<file path="config.mk">
export PLATFORM = asap7
export DESIGN_NAME = riscv_tag_check_unit_flat
export DESIGN_NICKNAME = d
export VERILOG_FILES = /design/src/rtl/riscv_tag_check_unit_if.sv /design/src/rtl/riscv_tag_check_unit.sv /design/src/flat_wrapper.sv
export SDC_FILE = /design/constraint.sdc
export NUM_CORES = 1
export LEC_CHECK = 0
export ABC_AREA = 1
export BUFFER_PORTS_ARGS = -buffer_cell BUFx2_ASAP7_75t_R
export CAP_MARGIN = 10
export CORE_MARGIN = 1
export CORE_UTILIZATION = 45
export CORNER = WC
export CTS_CLUSTER_DIAMETER = 20
export CTS_CLUSTER_SIZE = 40
export DETAILED_ROUTE_END_ITERATION = 10
export PLACE_DENSITY = 0.71
export SLEW_MARGIN = 5
export SYNTH_ARGS = -nofsm -noshare
export SYNTH_HDL_FRONTEND = slang
export SYNTH_SLANG_ARGS = --single-unit
</file>
<file path="constraint.sdc">
# times in ps, capacitances in fF
create_clock -name clk -period 720 [get_ports clk]
set_input_delay 72 -clock clk [delete_from_list [all_inputs] [get_ports clk]]
set_output_delay 72 -clock clk [all_outputs]
set_load 0.5 [all_outputs]
</file>
<file path="src/rtl/riscv_tag_check_unit_if.sv">
`default_nettype none
// +----------------------------------------------------------------------------+
// | riscv_tag_check_unit_if                                                    |
// | WB-stage tag-check bus: operand tags/policy in, violation/exception out.   |
// | Rev 1.0                                                                    |
// +----------------------------------------------------------------------------+
interface riscv_tag_check_unit_if #(
    parameter int TAG_W = 1,
    parameter int N_SRC = 3,
    parameter int CNT_W = 16
);
    logic                     valid_i;
    logic [N_SRC-1:0]         check_en_i;
    logic [N_SRC*TAG_W-1:0]   tag_i;
    logic [TAG_W-1:0]         tag_mask_i;
    logic                     trap_en_i;
    logic [31:0]              pc_i;
    logic                     exc_ack_i;
    logic                     cnt_clr_i;
    logic                     viol_o;
    logic                     exc_valid_o;
    logic [N_SRC-1:0]         exc_src_o;
    logic [31:0]              exc_pc_o;
    logic                     exc_overrun_o;
    logic [CNT_W-1:0]         viol_cnt_o;

    modport master (
        output valid_i, check_en_i, tag_i, tag_mask_i, trap_en_i, pc_i,
               exc_ack_i, cnt_clr_i,
        input  viol_o, exc_valid_o, exc_src_o, exc_pc_o, exc_overrun_o,
               viol_cnt_o
    );

    modport slave (
        input  valid_i, check_en_i, tag_i, tag_mask_i, trap_en_i, pc_i,
               exc_ack_i, cnt_clr_i,
        output viol_o, exc_valid_o, exc_src_o, exc_pc_o, exc_overrun_o,
               viol_cnt_o
    );
endinterface
`default_nettype wire

</file>
<file path="src/rtl/riscv_tag_check_unit.sv">
`default_nettype none
// +----------------------------------------------------------------------------+
// | riscv_tag_check_unit                                                       |
// | DIFT tag check over N operands; traps (held exception) or logs violations. |
// | Rev 1.0                                                                    |
// +----------------------------------------------------------------------------+
module riscv_tag_check_unit #(
    parameter int TAG_W = 1,
    parameter int N_SRC = 3,
    parameter int CNT_W = 16
) (
    input  wire logic               clk,
    input  wire logic               rst,
    riscv_tag_check_unit_if.slave   bus
);
    localparam logic [0:0]       c_ST_IDLE = 1'b0;
    localparam logic [0:0]       c_ST_PEND = 1'b1;
    localparam logic [CNT_W-1:0] c_CNT_MAX = '1;

    logic [N_SRC-1:0] w_hit;
    logic             w_viol;
    logic             w_trap_viol;

    logic [0:0]       r_state;
    logic [N_SRC-1:0] r_src;
    logic [31:0]      r_pc;
    logic             r_overrun;
    logic [CNT_W-1:0] r_cnt;

    generate
        for (genvar k = 0; k < N_SRC; k++) begin : g_hit
            assign w_hit[k] = bus.check_en_i[k] &
                              (|(bus.tag_i[k*TAG_W +: TAG_W] & bus.tag_mask_i));
        end
    endgenerate

    assign w_viol      = bus.valid_i & (|w_hit);
    assign w_trap_viol = w_viol & bus.trap_en_i;

    always_ff @(posedge clk) begin
        if (rst) begin
            r_state   <= c_ST_IDLE;
            r_src     <= '0;
            r_pc      <= '0;
            r_overrun <= 1'b0;
        end else begin
            case (r_state)
                c_ST_IDLE: begin
                    if (w_trap_viol) begin
                        r_state   <= c_ST_PEND;
                        r_src     <= w_hit;
                        r_pc      <= bus.pc_i;
                        r_overrun <= 1'b0;
                    end
                end
                c_ST_PEND: begin
                    // A same-cycle new event replaces the one being acked
                    if (w_trap_viol && bus.exc_ack_i) begin
                        r_src     <= w_hit;
                        r_pc      <= bus.pc_i;
                        r_overrun <= 1'b0;
                    end else if (w_trap_viol) begin
                        r_overrun <= 1'b1;
                    end else if (bus.exc_ack_i) begin
                        r_state   <= c_ST_IDLE;
                        r_overrun <= 1'b0;
                    end
                end
                default: begin
                    r_state <= c_ST_IDLE;
                end
            endcase
        end
    end

    always_ff @(posedge clk) begin
        if (rst) begin
            r_cnt <= '0;
        end else if (bus.cnt_clr_i) begin
            r_cnt <= w_viol ? {{(CNT_W-1){1'b0}}, 1'b1} : '0;
        end else if (w_viol && (r_cnt != c_CNT_MAX)) begin
            r_cnt <= r_cnt + 1'b1;
        end
    end

    assign bus.viol_o        = w_viol;
    assign bus.exc_valid_o   = (r_state == c_ST_PEND);
    assign bus.exc_src_o     = r_src;
    assign bus.exc_pc_o      = r_pc;
    assign bus.exc_overrun_o = r_overrun;
    assign bus.viol_cnt_o    = r_cnt;
endmodule
`default_nettype wire

</file>
<file path="src/flat_wrapper.sv">
// flat-port wrapper written by rule: the top's interface ports become plain ports
module riscv_tag_check_unit_flat 
#(
    parameter int TAG_W = 1,
    parameter int N_SRC = 3,
    parameter int CNT_W = 16
)
  (clk, rst, bus_valid_i, bus_check_en_i, bus_tag_i, bus_tag_mask_i, bus_trap_en_i, bus_pc_i, bus_exc_ack_i, bus_cnt_clr_i, bus_viol_o, bus_exc_valid_o, bus_exc_src_o, bus_exc_pc_o, bus_exc_overrun_o, bus_viol_cnt_o);
  riscv_tag_check_unit_if #(.TAG_W(TAG_W), .N_SRC(N_SRC), .CNT_W(CNT_W)) bus_i ();
  input  wire logic clk;
  input  wire logic rst;
  input wire logic [$bits(bus_i.valid_i)-1:0] bus_valid_i;
  input wire logic [$bits(bus_i.check_en_i)-1:0] bus_check_en_i;
  input wire logic [$bits(bus_i.tag_i)-1:0] bus_tag_i;
  input wire logic [$bits(bus_i.tag_mask_i)-1:0] bus_tag_mask_i;
  input wire logic [$bits(bus_i.trap_en_i)-1:0] bus_trap_en_i;
  input wire logic [$bits(bus_i.pc_i)-1:0] bus_pc_i;
  input wire logic [$bits(bus_i.exc_ack_i)-1:0] bus_exc_ack_i;
  input wire logic [$bits(bus_i.cnt_clr_i)-1:0] bus_cnt_clr_i;
  output wire logic [$bits(bus_i.viol_o)-1:0] bus_viol_o;
  output wire logic [$bits(bus_i.exc_valid_o)-1:0] bus_exc_valid_o;
  output wire logic [$bits(bus_i.exc_src_o)-1:0] bus_exc_src_o;
  output wire logic [$bits(bus_i.exc_pc_o)-1:0] bus_exc_pc_o;
  output wire logic [$bits(bus_i.exc_overrun_o)-1:0] bus_exc_overrun_o;
  output wire logic [$bits(bus_i.viol_cnt_o)-1:0] bus_viol_cnt_o;
  assign bus_i.valid_i = bus_valid_i;
  assign bus_i.check_en_i = bus_check_en_i;
  assign bus_i.tag_i = bus_tag_i;
  assign bus_i.tag_mask_i = bus_tag_mask_i;
  assign bus_i.trap_en_i = bus_trap_en_i;
  assign bus_i.pc_i = bus_pc_i;
  assign bus_i.exc_ack_i = bus_exc_ack_i;
  assign bus_i.cnt_clr_i = bus_cnt_clr_i;
  assign bus_viol_o = bus_i.viol_o;
  assign bus_exc_valid_o = bus_i.exc_valid_o;
  assign bus_exc_src_o = bus_i.exc_src_o;
  assign bus_exc_pc_o = bus_i.exc_pc_o;
  assign bus_exc_overrun_o = bus_i.exc_overrun_o;
  assign bus_viol_cnt_o = bus_i.viol_cnt_o;
  riscv_tag_check_unit #(.TAG_W(TAG_W), .N_SRC(N_SRC), .CNT_W(CNT_W)) u_core (.clk(clk), .rst(rst), .bus(bus_i));
endmodule
</file>
==> results of run 1 <==
## state kept, by name (all words and copies together), names as in the netlist
register,flops
u_core.bus.exc_pc_o,32
u_core.bus.viol_cnt_o,16
u_core.bus.exc_valid_o,1
u_core.bus.exc_overrun_o,1
u_core.bus.exc_src_o,3
## path summary, 6_finish.rpt
kind | startpoint | end | slack [ps]
max | u_core.bus.viol_cnt_o[0]$_SDFFE_PP0P_ | u_core.bus.viol_cnt_o[7]$_SDFFE_PP0P_ | 263
min | bus_pc_i[20] | u_core.bus.exc_pc_o[20]$_SDFFE_PP0P_ | 6
max reg2reg | u_core.bus.viol_cnt_o[0]$_SDFFE_PP0P_ | u_core.bus.viol_cnt_o[7]$_SDFFE_PP0P_ | 263
min reg2reg | u_core.bus.viol_cnt_o[10]$_SDFFE_PP0P_ | u_core.bus.viol_cnt_o[10]$_SDFFE_PP0P_ | 94
## critical path: cells and delay by family (launching register included)
family          cells  cell delay [ps]
buf+inv             1               29
compound gates      2               90
flops               1              123
simple gates        5              191
## per-stage QoR
stage	utilization [%]	cell area, um2	power (uW)
after global routing	54.8	55.0	136
after global placement	53.6	53.8	93.3
after CTS	54.6	54.8	133
final	54.8	55.0	132
after floorplan	-	45.8	86.7
after detailed placement	53.6	53.8	93.4
## cells in the final DEF, fill, tap and decap left out
cell,count
BUFx2_ASAP7_75t_R,106
XOR2x2_ASAP7_75t_R,1
AND2x2_ASAP7_75t_R,9
NAND3x1_ASAP7_75t_R,40
BUFx6f_ASAP7_75t_R,2
NOR3x1_ASAP7_75t_R,5
INVx3_ASAP7_75t_R,2
NAND2x2_ASAP7_75t_R,3
AO21x1_ASAP7_75t_R,37
NAND2x1_ASAP7_75t_R,26
BUFx24_ASAP7_75t_R,1
INVx1_ASAP7_75t_R,65
DFFHQNx1_ASAP7_75t_R,53
NOR2x1_ASAP7_75t_R,30
AOI211x1_ASAP7_75t_R,2
OA21x2_ASAP7_75t_R,6
INVx5_ASAP7_75t_R,1
OAI21x1_ASAP7_75t_R,11
BUFx3_ASAP7_75t_R,2
NOR2x2_ASAP7_75t_R,5
AOI21x1_ASAP7_75t_R,51
## metal layers
layer,vias to the layer above,global-route usage (%),routed length (um)
M4,51,2.67,70
M7,-,0,0
M6,0,0,0
M2,1739,17.8,383
M1,1346,-,-
M3,141,13.5,381
M5,0,2.85,42
## layout make-up
cell class / count / area [um2] / share of cell area, %
repair buffers: 105 / 7.83 / 14.2
well taps: 74 / 2.16 / 3.92
multi-input cells: 226 / 25.7 / 46.7
inverters: 66 / 2.92 / 5.30
clock inverters: 2 / 0.175 / 0.318
clock buffers: 6 / 0.802 / 1.46
flip-flops and latches: 53 / 15.5 / 28.1
## cell usage after synthesis, drive strengths merged
library cell	instances	area share, %
XOR2	1	0.35
OA21	6	1.3
AOI211	2	0.76
BUF	22	3.9
AND2	9	1.7
NAND3	40	14
NAND2	29	5.9
AO21	37	7.1
INV	66	6.3
NOR2	35	7.3
AOI21	51	13
OAI21	11	2.8
DFFHQN	53	34
NOR3	5	1.8
## what timing repair did
item,in CTS,in global routing
endpoints found under the hold margin,0,3
hold buffers,0,3
gates resized for setup,0,0
## cells by family after synthesis
family | after synthesis | share of synthesized area (%)
and+or+nand+nor | 118 | 30.7
AOI/OAI and AO/OA | 107 | 25.0
buffers and inverters | 88 | 10.2
DFF | 53 | 33.8
xor gates and xnor gates | 1 | 0.350
## power breakdown
part           leakage [uW]  internal, uW  switching [uW]
combinational         0.517          7.60            11.0
sequential            0.135          70.5           0.919
clock                0.0174          18.0            23.2
total                 0.669          96.1            35.1
==> flow_summary.json, run 1 <==
{
  "run_status": "finished clean",
  "boundaryPins": 99,
  "critPathLaunchType": "flip-flop",
  "worst_pin_slew_ps": 256,
  "first_global_vias": 3217,
  "share_of_post_route_cells_with_drive_strength_above_1_pct": 30.1,
  "yosys_warnings": 1,
  "global_route_wire_length_before_repair_um": 1450,
  "critical_path.slowest_cell": "DFFHQNx1_ASAP7_75t_R",
  "syn-instance-count": 367,
  "timing.critical_path.required_ps": 789,
  "grt_start_max_net_pins": 51,
  "fin_cells": 532,
  "die_height_um": 12.1,
  "fin_worst_hold_slack_ps": 5.81,
  "cp_cell_sequence": "NOR2x2 -> NAND2x2 -> NOR2x1 -> INVx1 -> NOR2x1 -> OAI21x1 -> NAND2x1 -> AOI21x1",
  "cts.repair_timing.setup_buffer_count": 0,
  "timing.critical_path.to_type": "flip-flop",
  "core.rowCount": 37,
  "floorplan.die_area_um2": 146,
  "cts_tree": "done",
  "route.detailed.vias_per_inst": 6.16,
  "grt_usage_pct": 7.46,
  "vdd_drop_max_mv": 0.894,
  "number_of_placed_cells_counting_well_taps": 521,
  "final-max-slew-violation-count": 0,
  "worst_ep_arrival_time_ps": 526,
  "routability_cong": 0.519,
  "clock-sinks": 53,
  "postSynthNetCount": 412,
  "netlist_area_um2": 45.8,
  "drtAntennaViolNets": 0,
  "route.detailed.drc": 0,
  "power_leakage_uw": 0.669,
  "reg2regPathDepth": 8,
  "antennaDiodeCount": 0,
  "effective_utilization_at_floorplan_pct": 45.6,
  "net_total_in_the_final_layout": 502,
  "fp.coreArea_um2": 100,
  "worstSetupPathType": "reg -> reg",
  "place.port_buffers": 98,
  "place_worst_setup_slack_ps": 228,
  "globalRouteOverflowTotal": 0,
  "timing.hold.worst_path_depth": 3,
  "dp_hpwl_um": 688,
  "postSynthRegisterBits": 53,
  "initialDrtViolationCount": 54,
  "synth.avg_cell_area_um2": 0.125,
  "drt_first_pass_iters": 2,
  "ys_seq_area_share_pct": 33.8,
  "grt_setup_unrepaired": "no",
  "synth.lib_cells_used.distinct": 18,
  "clock_insertion_delay_at_the_later_pin_of_the_skew_report_ps": 92,
  "power.density_mw_per_mm2": 2400,
  "relSlewSlack_pct": 19.9,
  "fin_setup_tns_ps": 0,
  "finalCritPeriodShare_pct": 63.5,
  "finalWorstSetupSlack_ps": 263,
  "hp-class": "in -> reg",
  "clkSlewWorstSetupHoldPaths_ps": 81,
  "cts_buffers": 5,
  "area_delta_synth_final_pct": 20.1,
  "longest_individual_stage_delay_on_the_worst_path_ps": 123,
  "finalHoldViolCount": 0,
  "post_drt_wl_per_cell_um": 1.65,
  "clock.fmax_mhz": 2190,
  "cts.path.max_buffers": 2,
  "postRouteWirelength_um": 879,
  "cts_htree_levels": 2,
  "critical_path.max_fanout": 7,
  "clockRootBuffer": "BUFx2_ASAP7_75t_R",
  "final.fill_count": 565,
  "worst_path_most_repeated_cell": "NOR2x1_ASAP7_75t_R",
  "layout_min_cycle_time_ps": 457,
  "die_width_um": 12.1,
  "routed-via-count": 3277,
  "maxCapViolations": 0,
  "final.setup_skew_ps": 10.7,
  "count_of_endpoints_failing_setup_in_the_final_report": 0
}
No activity file was read; power rests on OpenSTA's default activity.
==> run 2: changes to the inputs <==
ABC_AREA = 0   (was 1)
PLACE_DENSITY = 0.73   (was 0.71)
clock period = 450 ps   (was 720 ps; I/O delays follow)
==> flow_summary.json, run 2 <==
{
  "route.detailed.drc": 0,
  "clock_insertion_delay_at_the_later_pin_of_the_skew_report_ps": 87,
  "synthMostInstantiatedCell": "INVx1_ASAP7_75t_R",
  "postRouteWirelength_um": 763,
  "cts.path.max_buffers": 2,
  "first_global_vias": 2875,
  "ctsResizeCount": 0,
  "relSlewSlack_pct": 44.3,
  "power_leakage_uw": 0.629,
  "boundaryPins": 99,
  "clock-sinks": 53,
  "dp_hpwl_um": 543,
  "drtAntennaViolNets": 0,
  "timing.critical_path.to_type": "output pin",
  "global_route_wire_length_before_repair_um": 1260,
  "layout_min_cycle_time_ps": 435,
  "final_core_utilization_pct": 58.1,
  "netSwitchingFraction_pct": 23.2,
  "postSynthRegisterBits": 53,
  "core.rowCount": 33,
  "routability_cong": 0.516,
  "hp-class": "in -> reg",
  "detailroute.wirelength.m3_um": 349,
  "ranking_of_synthesized_cells_by_area": "DFFHQNx1_ASAP7_75t_R 42%, OA211x2_ASAP7_75t_R 12%, BUFx2_ASAP7_75t_R 9.8%, AO21x1_ASAP7_75t_R 9.3%, INVx1_ASAP7_75t_R 6.4%",
  "fin_setup_tns_ps": 0,
  "die_height_um": 11.0,
  "clockRootBuffer": "BUFx2_ASAP7_75t_R",
  "p_switching_uw": 47.7,
  "worst_path_most_repeated_cell": "BUFx2_ASAP7_75t_R",
  "ys_seq_area_share_pct": 42.2,
  "initialDrtViolationCount": 55,
  "synth.lib_cells_used.distinct": 26,
  "maxCapViolations": 0,
  "net_total_in_the_final_layout": 451,
  "worst_pin_slew_ps": 178,
  "yosys_warnings": 1,
  "grt_start_max_net_pins": 34,
  "reg2regPathDepth": 5,
  "critical_path.max_fanout": 31,
  "syn-instance-count": 302,
  "longest_individual_stage_delay_on_the_worst_path_ps": 115,
  "proportion_of_power_drawn_by_flip_flops_and_latches_pct": 55.8,
  "route.detailed.vias_per_inst": 6.11,
  "r2r-start": "u_core.bus.viol_cnt_o[7]$_SDFFE_PP0P_",
  "routedLengthm2_um": 292,
  "dr_wl_m4_um": 85,
  "effective_utilization_at_floorplan_pct": 45.9,
  "netlist_area_um2": 36.6,
  "cp_cell_sequence": "BUFx2 -> BUFx2 -> AO222x2 -> AND3x1 -> BUFx2 -> BUFx2",
  "grt_usage_pct": 7.80,
  "drt_first_pass_iters": 3,
  "power.density_mw_per_mm2": 4430,
  "layout.cells.most_common_list": "152 x BUFx2_ASAP7_75t_R, 54 x INVx1_ASAP7_75t_R, 53 x DFFHQNx1_ASAP7_75t_R, 39 x AO21x1_ASAP7_75t_R, 37 x OA211x2_ASAP7_75t_R",
  "worst_ep_arrival_time_ps": 390,
  "post-synth-top-area-cell": "DFFHQNx1_ASAP7_75t_R",
  "worstSetupPathType": "in -> out",
  "synth.avg_cell_area_um2": 0.121,
  "count_of_endpoints_failing_setup_in_the_final_report": 0,
  "share_comb_of_total_power_pct": 15.6,
  "critPathCapture": "bus_viol_o",
  "ff2ff_setup_slack_ps": 23,
  "cts_buffers": 5,
  "globalRouteOverflowTotal": 0,
  "timing.critical_path.required_ps": 405,
  "floorplan.die_area_um2": 121,
  "synth_common_cells": "54 x INVx1_ASAP7_75t_R, 53 x DFFHQNx1_ASAP7_75t_R, 49 x BUFx2_ASAP7_75t_R",
  "portion_of_total_power_attributed_to_the_clock_network_pct": 28.6,
  "share_of_post_route_cells_with_drive_strength_above_1_pct": 53.1,
  "synth_top_cell_area_share_pct": 42.2,
  "layout.cells.most_common": "BUFx2_ASAP7_75t_R",
  "place.port_buffers": 98,
  "report.power.total_uw": 206,
  "clkSlewWorstSetupHoldPaths_ps": 67,
  "final.setup_skew_ps": 9.99,
  "finalCritPeriodShare_pct": 96.6,
  "cellInternalPower_uw": 157,
  "postSynthNetCount": 347,
  "post_drt_wl_per_cell_um": 1.61,
  "finalHoldViolCount": 0,
  "critical_path.slowest_cell": "BUFx2_ASAP7_75t_R",
  "run_status": "finished clean",
  "vdd_drop_max_mv": 1.38,
  "final-max-slew-violation-count": 0,
  "cts_htree_levels": 2,
  "reg2reg_to": "u_core.bus.viol_cnt_o[6]$_SDFFE_PP0P_",
  "routed-via-count": 2889,
  "synthFlopType": "DFFHQNx1_ASAP7_75t_R",
  "antennaDiodeCount": 0,
  "grt_setup_unrepaired": "no",
  "largest_register_ffs": 32,
  "cts_tree": "done",
  "area_delta_synth_final_pct": 26.7,
  "die_width_um": 11.0,
  "fp.coreArea_um2": 79.9,
  "critPathLaunchType": "input port",
  "crit_path_start": "bus_tag_i[1]",
  "async_flop_share_pct": 0,
  "clock.fmax_mhz": 2300
}
[run 2: changes by cell type after synthesis, sizes merged, moves of 12 or more]
cell,before,now
AOI21,51,4
NAND3,40,1
OA211,0,37
BUF,22,51
NAND2,29,3
NOR2,35,10
INV,66,54
[run 2: worst max-delay path: cells and delay by family]
| kind | cells | cell delay (ps) |
|---|---|---|
| AND/OR/NAND/NOR | 1 | 81 |
| AO/OA/AOI/OAI | 1 | 39 |
| buffers and inverters | 4 | 221 |
[run 2: worst min-delay path by stage]
stage | cells past startpoint | from | slack (ps) | end
finish | 3 | bus_tag_i[2] | 7 | u_core.bus.exc_src_o[2]$_SDFFE_PP0P_
global route | 3 | bus_tag_i[2] | 0.3 | u_core.bus.exc_src_o[2]$_SDFFE_PP0P_
CTS | 3 | bus_check_en_i[2] | 0.4 | u_core.bus.exc_src_o[2]$_SDFFE_PP0P_
detailed placement | 2 | rst | 86 | u_core.bus.exc_valid_o$_SDFF_PP0_
global placement | 2 | rst | 85 | u_core.bus.exc_valid_o$_SDFF_PP0_
floorplan | 2 | bus_exc_ack_i | 66 | u_core.bus.exc_valid_o$_SDFF_PP0_
[run 2: cell type report]
| cell class | count | area, um2 |
|---|---|---|
| inverter | 54 | 2.36 |
| clock buffer | 8 | 0.846 |
| sequential | 53 | 15.5 |
| multi-input combinational | 144 | 15.0 |
| fill | 442 | 33.5 |
| timing repair buffer | 148 | 10.8 |
| tap | 66 | 1.92 |
[run 2: metal layers]
layer / vias to the layer above / GRT usage, % / share of wire, %
M1: 1183 / - / -
M2: 1465 / 16.7 / 38
M3: 188 / 15.4 / 46
M4: 53 / 3.29 / 11
M5: 0 / 2.63 / 4.7
M6: 0 / 0 / 0
M7: - / 0 / 0
[run 2: power groups by stage]
stage               sequential [uW]  clock, uW  combinational (uW)
floorplan                       119          0                20.1
global placement                119          0                27.5
detailed placement              119          0                27.7
CTS                             115       60.2                31.9
global route                    115       62.9                33.9
finish                          115       58.8                32.0
[run 2: logic make-up (layout without fill, tap and decap cells)]
group                  Yosys count  count (layout)  share of synthesized area [%]
buffers and inverters          105             210                           16.8
AO/OA/AOI/OAI                   97              97                           28.0
flip-flops                      53              53                           42.2
AND/OR/NAND/NOR                 43              43                           11.2
XOR/XNOR                         4               4                           1.75
[run 2: per-stage QoR]
stage / hold WS [ps] / setup slack (ps) / instance area (um2) / std cells
2_1_floorplan: 66.1 / -1.19 / 36.6 / 302
3_3_place_gp: 84.8 / 29.6 / 42.7 / 426
3_5_place_dp: 86.3 / 26.6 / 42.7 / 426
4_1_cts: 0.392 / 18.7 / 46.3 / 472
5_1_grt: 0.308 / 1.98 / 46.4 / 473
6_report: 6.55 / 15.4 / 46.4 / 473
[run 2: timing repair]
action / CTS / global route
endpoints found under the hold margin: 35 / 1
hold buffers: 38 / 1
setup buffers: 0 / 0
endpoints found under the setup margin: 0 / 0
